`src/rtl/srca_fwd_stage.sv`:
```
// srca_fwd_stage: registered ALU operand-A select with rs1 forwarding, load-use stall and valid/ready handshake
module srca_fwd_stage #(
    parameter int XLEN = 32,
    parameter int NFWD = 2,
    parameter int CNTW = 16
) (
    input  logic                 clk,
    input  logic                 rst_n,
    input  logic                 in_valid,
    output logic                 in_ready,
    input  logic [1:0]           sel_a,
    input  logic [4:0]           rs1_addr,
    input  logic [XLEN-1:0]      rdata1,
    input  logic [XLEN-1:0]      pc,
    input  logic [NFWD-1:0]      fwd_valid,
    input  logic [NFWD-1:0]      fwd_pending,
    input  logic [5*NFWD-1:0]    fwd_rd,
    input  logic [XLEN*NFWD-1:0] fwd_data,
    input  logic                 flush,
    output logic                 out_valid,
    input  logic                 out_ready,
    output logic [XLEN-1:0]      src_a,
    output logic                 fwd_hit,
    output logic                 hazard,
    output logic [CNTW-1:0]      stall_cnt
);
    logic            hit;
    logic            win_pend;
    logic [XLEN-1:0] win_data;
    logic            is_rs1;
    logic            nz;
    logic [XLEN-1:0] opnd;
    logic            accept;

    // scan oldest to youngest so the lowest-index match overwrites and wins
    always_comb begin
        hit = 1'b0;
        win_pend = 1'b0;
        win_data = '0;
        for (int i = NFWD - 1; i >= 0; i--)
            if (fwd_valid[i] && fwd_rd[5*i +: 5] == rs1_addr) begin
                hit = 1'b1;
                win_pend = fwd_pending[i];
                win_data = fwd_data[XLEN*i +: XLEN];
            end
    end

    assign is_rs1   = sel_a == 2'd1;
    assign nz       = rs1_addr != 5'd0;
    assign hazard   = in_valid & is_rs1 & nz & hit & win_pend;
    assign opnd     = sel_a == 2'd0 ? pc : !(is_rs1 && nz) ? '0 : hit ? win_data : rdata1;
    assign in_ready = (~out_valid | out_ready) & ~hazard & ~flush;
    assign accept   = in_valid & in_ready;

    // output register: flush kills, accept loads, consumption without refill empties
    always_ff @(posedge clk or negedge rst_n) begin
        if (!rst_n) begin
            out_valid <= 1'b0;
            src_a <= '0;
            fwd_hit <= 1'b0;
        end else if (flush) begin
            out_valid <= 1'b0;
        end else if (accept) begin
            out_valid <= 1'b1;
            src_a <= opnd;
            fwd_hit <= is_rs1 & nz & hit;
        end else if (out_ready) begin
            out_valid <= 1'b0;
        end
    end

    // saturating count of cycles lost to a pending producer
    always_ff @(posedge clk or negedge rst_n) begin
        if (!rst_n)
            stall_cnt <= '0;
        else if (hazard && !flush && !(&stall_cnt))
            stall_cnt <= stall_cnt + 1'b1;
    end
endmodule

```
`config.mk`:
```
export PLATFORM = asap7
export DESIGN_NAME = srca_fwd_stage
export DESIGN_NICKNAME = d
export VERILOG_FILES = /design/src/rtl/srca_fwd_stage.sv
export SDC_FILE = /design/constraint.sdc
export NUM_CORES = 1
export LEC_CHECK = 0
export BUFFER_PORTS_ARGS = -buffer_cell BUFx2_ASAP7_75t_R
export CAP_MARGIN = 5
export CORE_MARGIN = 1
export CORE_UTILIZATION = 52
export CORNER = TC
export CTS_CLUSTER_DIAMETER = 5
export CTS_CLUSTER_SIZE = 12
export DETAILED_ROUTE_END_ITERATION = 16
export HOLD_SLACK_MARGIN = 5.0
export PLACE_DENSITY = 0.88
export SLEW_MARGIN = 20
export SYNTH_ARGS = -nofsm -noshare
export SYNTH_HDL_FRONTEND = slang
export SYNTH_SLANG_ARGS = --single-unit
export TNS_END_PERCENT = 100
```
`constraint.sdc`:
```
# times in ps, capacitances in fF
create_clock -name clk -period 590 [get_ports clk]
set_input_delay 59 -clock clk [delete_from_list [all_inputs] [get_ports clk]]
set_output_delay 59 -clock clk [all_outputs]
set_load 0.5 [all_outputs]
```
==> results of run 1 <==
worst register-to-register path: stages (launching register included):
cell and delay (ps):
DFFASRHQNx1 87, OR4x1 57, OR3x1 50, NOR2x1 21, OR3x1 57, OR5x1 48
XNOR2x1 23
cell usage after synthesis, drive strengths merged, types with 2 or more instances:
cell type and number:
INV 66, DFFASRHQN 50, AND2 37, AO21 35
AO221 34, OA21 34, AO32 33, BUF 33
OR2 32, XNOR2 17, OR4 13, OR3 10
NAND2 6, OR5 5, AND3 3, OAI21 3
AOI211 2, NOR2 2, XOR2 2
power breakdown:
group	switching, uW	total [uW]	internal (uW)	leakage (uW)
clock network	31.3	44.0	12.7	0.000554
logic	42.2	100	57.8	0.0439
registers	3.95	96.3	92.3	0.00856
total	77.4	240	163	0.0531
area by class of cell:
type	instances	area (sq um)	area share
Inverter	66	2.887	0.04005
Sequential cell	50	18.95	0.2629
Timing Repair Buffer	209	15.29	0.2122
Tie cell	50	2.187	0.03034
Tap cell	74	2.158	0.02994
Clock inverter	1	0.07290	0.001011
Clock buffer	7	0.5103	0.007079
Multi-Input combinational cell	274	30.02	0.4165
cell families after synthesis:
group,share of synthesized area
AO/OA/AOI/OAI,0.3100
other,0.0008032
AND/OR/NAND/NOR,0.1837
XOR/XNOR,0.05756
buffers and inverters,0.09987
flip-flops,0.3481
how the worst max path moves through the flow:
stage / cells past startpoint / to / start / slack, ps
after floorplan: 6 / stall_cnt[15] / stall_cnt[0] / 256
after CTS: 8 / in_ready / rs1_addr[4] / 189
after detailed placement: 7 / src_a[14] / rs1_addr[4] / 164
after global placement: 7 / src_a[10] / rs1_addr[4] / 173
final: 8 / in_ready / rs1_addr[4] / 190
after global routing: 8 / in_ready / rs1_addr[4] / 180
state kept, by name, summed over array words and instances, names as in the netlist:
| name | flops |
|---|---|
| stall_cnt | 16 |
| fwd_hit | 1 |
| out_valid | 1 |
| src_a | 32 |
stage by stage:
step	worst slack, ps	hold WS (ps)	utilization	total power (uW)
final	189.8	22.77	0.7070	240.3
after global routing	180.4	20.80	0.7070	247.9
after CTS	189.3	21.71	0.7070	240.0
after detailed placement	163.8	59.27	0.7013	198.9
after global placement	173.2	59.38	0.7013	197.2
after floorplan	256.1	37.84	-	160.3
metal layers:
| metal | track usage | share of wire | up-vias |
|---|---|---|---|
| M4 | 0.04357 | 0.13 | 133 |
| M6 | 0 | 0 | 0 |
| M1 | - | - | 1919 |
| M7 | 0 | 0 | - |
| M3 | 0.2460 | 0.48 | 469 |
| M5 | 0.05777 | 0.087 | 0 |
| M2 | 0.2474 | 0.30 | 2677 |
==> summary.txt, run 1 <==
Status
  – Outcome: finished clean

Floorplan
  – Die width: approximately 12 microns
  – Core area: 102.0 sq um
  – Starting Density: 0.5341
  – I/O Pins: 206
  – Core Rows: 37
  – Die ar.: 149.6 sq um
  – Die Ht: 12.23 microns

Critical path
  – Crit path kind: in -> out
  – Critical path endpoint category: primary output
  – R2R Setup Slk: 231 ps
  – WP data required: 531 ps
  – Startpoint types: input pin
  – Crit path max fanout: 34
  – Reg2reg start: stall_cnt[0]
  – R2r worst-path depth: 6
  – Cell Chain, Critical Path: BUFx2 > OR5x1 > AND3x1 > BUFx3 > NAND2x1 > AO221x1 > AND2x2 > BUFx2
  – CP max-delay cell: AO221x1
  – CP peak stage delay: 70 ps
  – CP Buf/Inv Count: 3
  – Critical path arrival: 341 ps
  – Capturing point of the worst reg2reg path: stall_cnt[3]
  – CP dominant cell by count: BUFx2
  – Crit-path leading delay family: simple AND/OR/NAND/NOR gates

Placed design
  – DP Area: 71.50 sq um
  – Hpwl dp: roughly 1200 microns
  – I/O Buffers: ~210
  – Placer Congestion: 0.5338
  – Dpl cells: 723

CTS
  – Sink Count: 50
  – Post-CTS Hold Fix Bufs: 0
  – Clock transition at the registers of the reported paths: 46 ps
  – H-Tree Depth: 2
  – TritonCTS buffer count: 5
  – Max Buffers Root-to-Sink: 2
  – CTS tree: done
  – Worst-Skew Late Latency: 57 ps
  – Post-CTS Setup Bufs: 0
  – Post-CTS Resized: 0
  – CTS Root Cell: BUFx2

Yosys
  – Share of the synthesized area in the top cell type: 0.3481
  – Unique masters post-synth: 31
  – Largest area contributor in the netlist: DFFASRHQNx1
  – Synthesized area: 54.46 sq um
  – Ys Warns: 1
  – Synth top area cells: DFFASRHQNx1 (35%), AO221x1 (8.8%), AO32x1 (7.1%)
  – FF+latch count, synth: 50
  – Dominant synthesized flop cell: DFFASRHQNx1
  – Ys async rst share: 1.000
  – Post-synthesis cell count: between 400 and 500
  – Syn_area_per_cell: 0.1284 sq um
  – Register area share after synthesis: 0.3481

Timing
  – Endpoints failing hold: 0
  – Setup TNS Final: 0 ps
  – Crit share post-route: 0.6783
  – Highest Clock Rate: 2499 MHz
  – Min Tclk post-route: 400.2 ps
  – RSZ-0062 raised after global routing: false
  – Worst slew margin: 0.2766
  – Count of final max-slew check failures: 0
  – Final setup violation count: 0
  – Clock skew: 6.183 ps
  – Worst slew pin tran: 231.5 ps

Min path
  – Worst Hold Path EP: out_valid
  – Hold WC Path Type: in -> reg
  – HP Start: out_ready
  – Worst Hold Path Cells: 3

Final layout
  – Share of layout cells above drive strength 1: 0.5145
  – Filler cells: 559
  – Layout net count: 810
  – Area grow syn2layout: 32.37%
  – Ant. Diodes: 0
  – Commonest cells after routing, fill and taps aside: BUFx2 (212), INVx1 (66), DFFASRHQNx1 (50), TIEHIx1 (50), AND2x2 (37)
  – Commonest non-fill, non-tap cell in the layout: BUFx2
  – Final std cells w/o fill: about 730
  – Post-Layout Inst Area: approximately 70 sq um

GRT
  – Largest net degree at the start of global routing: 51
  – GRT Total Usage: 0.1211
  – Vias in the first global route: 5,131
  – Grt total ovfl: 0
  – First-pass GRT wire length: ~2400 microns

Detailed routing
  – Routed Antenna Nets: 0
  – Drt total wl: 1513 microns
  – DRC viols: 0
  – Number of iterations in the first detailed-routing pass: 4
  – Routed wl M4: 204 microns
  – Wl on M2: ~460 microns
  – Routed via count: 5,198
  – DR WL M3: 719 microns
  – DR iter-0 viols: 75
  – DR vias/cell: 7.111
  – Drt wl/cell: roughly 2.1 microns

Power and ir drop
  – Worst IR Drop VDD: 1150 uV
  – Leakage: 0.05306 uW
  – PD cells: approximately 3300 nW/um^2

Job
  – MaxCap Viol Count: 0
(Power assumes the default switching activity.)
==> run 2, diff against run 1 <==
--- a/config.mk
+++ b/config.mk
@@ -8,13 +8,13 @@
 export BUFFER_PORTS_ARGS = -buffer_cell BUFx2_ASAP7_75t_R
 export CAP_MARGIN = 5
 export CORE_MARGIN = 1
-export CORE_UTILIZATION = 52
+export CORE_UTILIZATION = 49
 export CORNER = TC
 export CTS_CLUSTER_DIAMETER = 5
 export CTS_CLUSTER_SIZE = 12
 export DETAILED_ROUTE_END_ITERATION = 16
 export HOLD_SLACK_MARGIN = 5.0
-export PLACE_DENSITY = 0.88
+export PLACE_DENSITY = 0.83
 export SLEW_MARGIN = 20
 export SYNTH_ARGS = -nofsm -noshare
 export SYNTH_HDL_FRONTEND = slang
==> constraint.sdc (replaced) <==
# times in ps, capacitances in fF
create_clock -name clk -period 410 [get_ports clk]
set_input_delay 41 -clock clk [delete_from_list [all_inputs] [get_ports clk]]
set_output_delay 41 -clock clk [all_outputs]
set_load 0.5 [all_outputs]
==> run 2 against run 1 <==
Die area rose by 5.1%. Core utilization fell by 3.4 points. Total power rose by 43%. Final cell count rose by 0.55%. Critical endpoint is now stall_cnt[3]. Largest cell class unchanged. Highest routed layer unchanged.
==> summary.txt, run 2 (synthesis results as in run 1) <==
Final layout
  – Area grow syn2layout: 32.80%
  – Area of the multi-input gates: 30.02 sq um (unchanged)
  – Reg area: 18.95 sq um (unchanged)
  – Commonest cells after routing, fill and taps aside: BUFx2 (212), INVx1 (66), DFFASRHQNx1 (50), TIEHIx1 (50), AND2x2 (37)
  – Share of layout cells above drive strength 1: 0.5159 (+0.001474)
  – Largest Register: src_a
  – Commonest non-fill, non-tap cell in the layout: BUFx2
  – Layout net count: 812 (+0.25%)
  – Filler cells: 599 (+7.2%)
  – Top Registers: src_a x32, stall_cnt x16
  – Max FFs per register: 32 (unchanged)
  – Ant. Diodes: 0 (unchanged)

GRT
  – First-pass GRT wire length: 2416 microns (+2.2%)
  – Grt total ovfl: 0 (unchanged)
  – GRT Total Usage: 0.1141 (-0.007019)
  – Largest net degree at the start of global routing: 51 (unchanged)
  – Vias in the first global route: 5,080 (-0.99%)

Floorplan
  – Die ar.: 157.3 sq um (+5.1%)
  – Die Ht: 12.54 microns (+2.5%)
  – I/O Pins: 206 (unchanged)
  – Core Rows: 38 (+2.7%)
  – Die width: 12.54 microns (+2.5%)
  – Starting Density: 0.5066 (-0.02746)
  – Core area: 107.5 sq um (+5.4%)

CTS
  – Post-CTS Setup Bufs: 0 (unchanged)
  – CTS Root Cell: BUFx2
  – H-Tree Depth: 2 (unchanged)
  – Sink Count: 50 (unchanged)
  – Post-CTS Hold Fix Bufs: 0 (unchanged)
  – Post-CTS Resized: 0 (unchanged)
  – Max Buffers Root-to-Sink: 2 (unchanged)
  – Clock transition at the registers of the reported paths: 42 ps (-4 ps)
  – Worst-Skew Late Latency: 57 ps (about the same)
  – TritonCTS buffer count: 5 (unchanged)
  – CTS tree: done

Detailed routing
  – DR vias/cell: 7.069 (-0.58%)
  – Number of iterations in the first detailed-routing pass: 3 (-1)
  – DR iter-0 viols: 120 (+60%)
  – Wl on M2: 504 microns (+10%)
  – Drt wl/cell: 2.048 microns (-1.1%)
  – DR WL M3: 700 microns (-2.6%)
  – Routed via count: 5,196 (-0.038%)
  – Routed wl M4: 185 microns (-9.3%)
  – Drt total wl: 1505 microns (-0.53%)
  – DRC viols: 0 (unchanged)
  – Highest metal used: M5
  – Routed Antenna Nets: 0 (unchanged)

Critical path
  – CP dominant cell by count: OR3x1
  – CP peak stage delay: 88 ps (+17 ps)
  – CP max-delay cell: DFFASRHQNx1
  – Cell Chain, Critical Path: OR4x1 > OR3x1 > NOR2x1 > OR3x1 > OR5x1 > XNOR2x1
  – Capturing point of the worst reg2reg path: stall_cnt[3]
  – WP data required: 449 ps (-82 ps)
  – R2R Setup Slk: 51 ps (-180 ps)
  – CP Buf/Inv Count: 0 (-3)
  – Reg2reg start: stall_cnt[0]
  – Crit-path leading delay family: simple AND/OR/NAND/NOR gates
  – Critical path endpoint category: register
  – Critical path arrival: 398 ps (+57 ps)
  – Crit path kind: reg -> reg
  – R2r worst-path depth: 6 (unchanged)
  – Crit path max fanout: 14 (-59%)
  – Startpoint types: register

Timing
  – Setup TNS Final: 0 ps (unchanged)
  – Endpoints failing hold: 0 (unchanged)
  – Count of final max-slew check failures: 0 (unchanged)
  – Fin Hold WS: 11.66 ps (-11.11 ps)
  – RSZ-0062 raised after global routing: false
  – Clock skew: 5.115 ps (-1.068 ps)
  – Final setup violation count: 0 (unchanged)
  – Worst slew margin: 0.2390 (-0.03761)
  – Crit share post-route: 0.8759
  – Highest Clock Rate: 2785 MHz
  – Worst slew pin tran: 243.5 ps (+12.03 ps)
  – Min Tclk post-route: about 360 ps

Min path
  – Worst Hold Path Cells: 3 (unchanged)
  – Hold WC Path Type: in -> reg
  – HP Start: out_ready
  – Worst Hold Path EP: out_valid

Placed design
  – Placer Congestion: 0.5464 (+2.4%)
  – I/O Buffers: 205 (unchanged)
  – Hpwl dp: 1216 microns (+4.0%)

Job
  – MaxCap Viol Count: 0 (unchanged)

Power and ir drop
  – Final Total Pwr: 343.7 uW (+43%)
  – Leakage: 0.05346 uW (+0.76%)
  – Worst IR Drop VDD: 2050 uV (+78%)
  – PD cells: 4753 nW/um^2 (+43%)

Status
  – Outcome: finished clean
-- run 2: report_power, final --
group,switching [uW],internal [uW]
Sequential,5.68,133
Combinational,61.2,83.0
Clock,42.6,18.3
Total,109,234
-- run 2: final cells by class --
type / count / share of cell area
Clock buffer: 7 / 0.007056
Timing Repair Buffer: 211 / 0.2139
Sequential cell: 50 / 0.2621
Tie cell: 50 / 0.03024
Inverter: 66 / 0.03992
Clock inverter: 1 / 0.001008
Tap cell: 76 / 0.03065
Multi-Input combinational cell: 274 / 0.4151
-- run 2: stage by stage --
step | area (sq um) | instances | setup slack, ps | utilization
3_3_place_gp | 71.73 | 727 | 50.52 | 0.6674
6_report | 72.32 | 735 | 50.88 | 0.6728
5_1_grt | 72.32 | 735 | 41.72 | 0.6728
3_5_place_dp | 71.73 | 727 | 40.68 | 0.6674
2_1_floorplan | 56.60 | 473 | 76.10 | -
4_1_cts | 72.32 | 735 | 53.81 | 0.6728
-- run 2: worst min-delay path, stage by stage --
cell    delay (ps)
BUFx2           15
INVx1            7
AO32x1          24
-- run 2: how the worst max path moves through the flow --
stage / from / end / slack (ps) / depth (start not counted)
after floorplan: stall_cnt[0] / stall_cnt[15] / 76 / 6
after global placement: rs1_addr[4] / src_a[19] / 51 / 7
after detailed placement: rs1_addr[4] / src_a[14] / 41 / 7
after CTS: stall_cnt[0] / stall_cnt[3] / 54 / 6
after global routing: stall_cnt[0] / stall_cnt[3] / 42 / 6
final: stall_cnt[0] / stall_cnt[3] / 51 / 6
-- run 2: metal layers --
| metal | track usage | up-vias |
|---|---|---|
| M1 | - | 1924 |
| M2 | 0.2458 | 2687 |
| M3 | 0.2199 | 450 |
| M4 | 0.04188 | 135 |
| M5 | 0.05475 | 0 |
| M6 | 0 | 0 |
| M7 | 0 | - |
==> run 3, diff against run 2 <==
--- a/config.mk
+++ b/config.mk
@@ -7,14 +7,18 @@
 export LEC_CHECK = 0
 export BUFFER_PORTS_ARGS = -buffer_cell BUFx2_ASAP7_75t_R
 export CAP_MARGIN = 5
+export CELL_PAD_IN_SITES_DETAIL_PLACEMENT = 1
+export CELL_PAD_IN_SITES_GLOBAL_PLACEMENT = 1
+export CORE_ASPECT_RATIO = 1.2
 export CORE_MARGIN = 1
-export CORE_UTILIZATION = 49
+export CORE_UTILIZATION = 36
 export CORNER = TC
 export CTS_CLUSTER_DIAMETER = 5
 export CTS_CLUSTER_SIZE = 12
 export DETAILED_ROUTE_END_ITERATION = 16
 export HOLD_SLACK_MARGIN = 5.0
 export PLACE_DENSITY = 0.83
+export RECOVER_POWER = 50
 export SLEW_MARGIN = 20
 export SYNTH_ARGS = -nofsm -noshare
 export SYNTH_HDL_FRONTEND = slang
==> run 3 against run 2 <==
Final cell count is 3.9% higher. Setup slack worse by 8.2 ps. Core utilization is 17 points lower. First-iteration DRC count is 5.8% lower. Non-clock buffer count is 7 higher. Via count is 0.69% lower. Final area is 1.9% higher. Total power is 4.8% higher.
==> summary.txt, run 3 (synthesis results as in run 1) <==
Power and ir drop
  – Sequential share of power: 0.386 (-0.017)
  – Clk pwr share: 0.208 (+0.031)
  – PD cells: 4891 nW/um^2 (+2.9%)
  – Comb pwr share: 0.406 (-0.014)
  – Switching share of power: 0.3219 (+0.003485)
  – Worst IR Drop VDD: 3025 uV (+48%)
  – Power Internal: 244.3 uW (+4.3%)
  – Switching pwr: 116.0 uW (+6.0%)
  – Leakage: 0.05434 uW (+1.7%)

Final layout
  – Share of layout cells above drive strength 1: 0.5210 (+0.005088)
  – Layout net count: 819 (+0.86%)
  – Ant. Diodes: 0 (unchanged)
  – Reg area: 18.95 sq um (unchanged)
  – Filler cells: 1,122 (+87%)
  – Commonest cells after routing, fill and taps aside: BUFx2 (211), INVx1 (66), DFFASRHQNx1 (50), TIEHIx1 (50), AND2x2 (37)
  – Top Registers: src_a x32, stall_cnt x16
  – Largest Register: src_a
  – Post-Layout Inst Area: 73.66 sq um (+1.9%)
  – Area of the multi-input gates: 30.02 sq um (unchanged)
  – Area grow syn2layout: 35.26%
  – Commonest non-fill, non-tap cell in the layout: BUFx2
  – Max FFs per register: 32 (unchanged)

Placed design
  – DP Area: 72.55 sq um (+1.1%)
  – I/O Buffers: 205 (unchanged)
  – Placer Congestion: 0.5659 (+3.6%)
  – Hpwl dp: 1355 microns (+11%)

Floorplan
  – Die width: 13.23 microns (+5.5%)
  – Starting Density: 0.3682 (-0.1384)
  – I/O Pins: 206 (unchanged)
  – Die Ht: 15.47 microns (+23%)
  – Core Rows: 49 (+29%)
  – Core area: 147.9 sq um (+38%)
  – Die ar.: 204.6 sq um (+30%)

GRT
  – GRT Total Usage: 0.09716 (-0.01697)
  – Largest net degree at the start of global routing: 51 (unchanged)
  – Grt total ovfl: 0 (unchanged)
  – Vias in the first global route: 5,309 (+4.5%)
  – First-pass GRT wire length: 2600 microns (+7.6%)

Critical path
  – CP Buf/Inv Count: 3 (+3)
  – Crit path max fanout: 36 (+22)
  – CP max-delay cell: OR5x1
  – Cell Chain, Critical Path: BUFx2 > XOR2x2 > AO21x1 > OR5x1 > AO221x1 > BUFx3 > AND2x2 > BUFx2
  – Startpoint types: input pin
  – WP data required: 369 ps (-80 ps)
  – CP peak stage delay: 58 ps (-30 ps)
  – Crit-path leading delay family: simple AND/OR/NAND/NOR gates
  – Crit path kind: in -> out
  – Critical path arrival: 326 ps (-72 ps)
  – CP dominant cell by count: BUFx2
  – Critical path endpoint category: primary output

Timing
  – Min Tclk post-route: 367.3 ps (+8.168 ps)
  – Worst slew margin: 0.3489 (+0.1098)
  – Worst slew pin tran: 208.4 ps (-35.15 ps)
  – Clock skew: 3.437 ps (-1.678 ps)
  – Endpoints failing hold: 0 (unchanged)
  – Final setup violation count: 0 (unchanged)
  – Setup TNS Final: 0 ps (unchanged)
  – Count of final max-slew check failures: 0 (unchanged)
  – RSZ-0062 raised after global routing: false
  – Crit share post-route: 0.8958 (+0.01992)
  – Highest Clock Rate: 2723 MHz (-2.2%)

Detailed routing
  – Drt total wl: 1680 microns (+12%)
  – DR vias/cell: 6.754 (-4.5%)
  – Routed wl M4: 182 microns (-1.6%)
  – Routed Antenna Nets: 0 (unchanged)
  – Routed via count: 5,160 (-0.69%)
  – Drt wl/cell: 2.199 microns (+7.4%)
  – DR WL M3: 817 microns (+17%)
  – DRC viols: 0 (unchanged)
  – Wl on M2: 560 microns (+11%)
  – Number of iterations in the first detailed-routing pass: 4 (+1)
  – DR iter-0 viols: 113 (-5.8%)

Job
  – MaxCap Viol Count: 0 (unchanged)

CTS
  – TritonCTS buffer count: 5 (unchanged)
  – H-Tree Depth: 2 (unchanged)
  – CTS Root Cell: BUFx4
  – Worst-Skew Late Latency: 58 ps (+2 ps)
  – CTS tree: done
  – Sink Count: 50 (unchanged)
  – Clock transition at the registers of the reported paths: 28 ps (-14 ps)
  – Max Buffers Root-to-Sink: 2 (unchanged)

Status
  – Outcome: finished clean

Min path
  – Hold WC Path Type: in -> reg
## run 3: changes by cell type in the layout (fill, tap and decap cells not counted)
cell   previous run  this run
INVx4             0         1
BUFx3             6         8
BUFx4             0         5
BUFx2           212       211
## run 3: metal layers
layer / share of wire / track usage
M7: 0 / 0
M6: 0 / 0
M5: 0.071 / 0.04343
M4: 0.11 / 0.03823
M3: 0.49 / 0.2000
M2: 0.33 / 0.1942
## run 3: power groups by stage
stage                     Sequential, uW  Combinational, uW  Clock (uW)
final                                139                146        75.0
after global routing                 140                154        79.8
after CTS                            139                146        76.3
after detailed placement             143                146           0
after global placement               142                144           0
after floorplan                      142               88.6           0
## run 3: per-stage QoR
stage | hold WS, ps | setup WS [ps] | util | power [uW] | instances
6_report | 9.449 | 42.72 | 0.4981 | 360.3 | 764
2_1_floorplan | 19.84 | 76.10 | - | 230.6 | 473
5_1_grt | 8.048 | 35.60 | 0.4981 | 374.1 | 764
4_1_cts | 7.147 | 42.53 | 0.4956 | 362.0 | 759
3_3_place_gp | 62.12 | 46.32 | 0.4906 | 286.3 | 751
3_5_place_dp | 61.19 | 42.58 | 0.4906 | 288.8 | 751
## run 3: layout make-up
type,instances,area share
Inverter,66,0.03919
Clock inverter,2,0.002177
Sequential cell,50,0.2573
Timing Repair Buffer,218,0.2173
Tie cell,50,0.02969
Multi-Input combinational cell,274,0.4076
Clock buffer,6,0.007918
Tap cell,98,0.03880
## run 3: worst min-delay path, stage by stage
cell,delay (ps)
BUFx2,15
INVx1,7
AO32x1,22
## run 3: final timing paths
path,start,endpoint,slack [ps],cells past startpoint
worst max register to register,stall_cnt[0],stall_cnt[3],56,6
worst max-delay path,rs1_addr[4],in_ready,43,8
min in group asynchronous,rst_n,src_a[27],29,4
worst min register to register,stall_cnt[15],stall_cnt[15],60,1
max in group asynchronous,rst_n,src_a[11],279,5
worst min-delay path,out_ready,out_valid,9,3
## run 3: what timing repair did
action	in CTS	in global routing
hold buffers	0	3
resized for setup	0	0
setup buffers	0	0
endpoints found under the hold margin	0	13
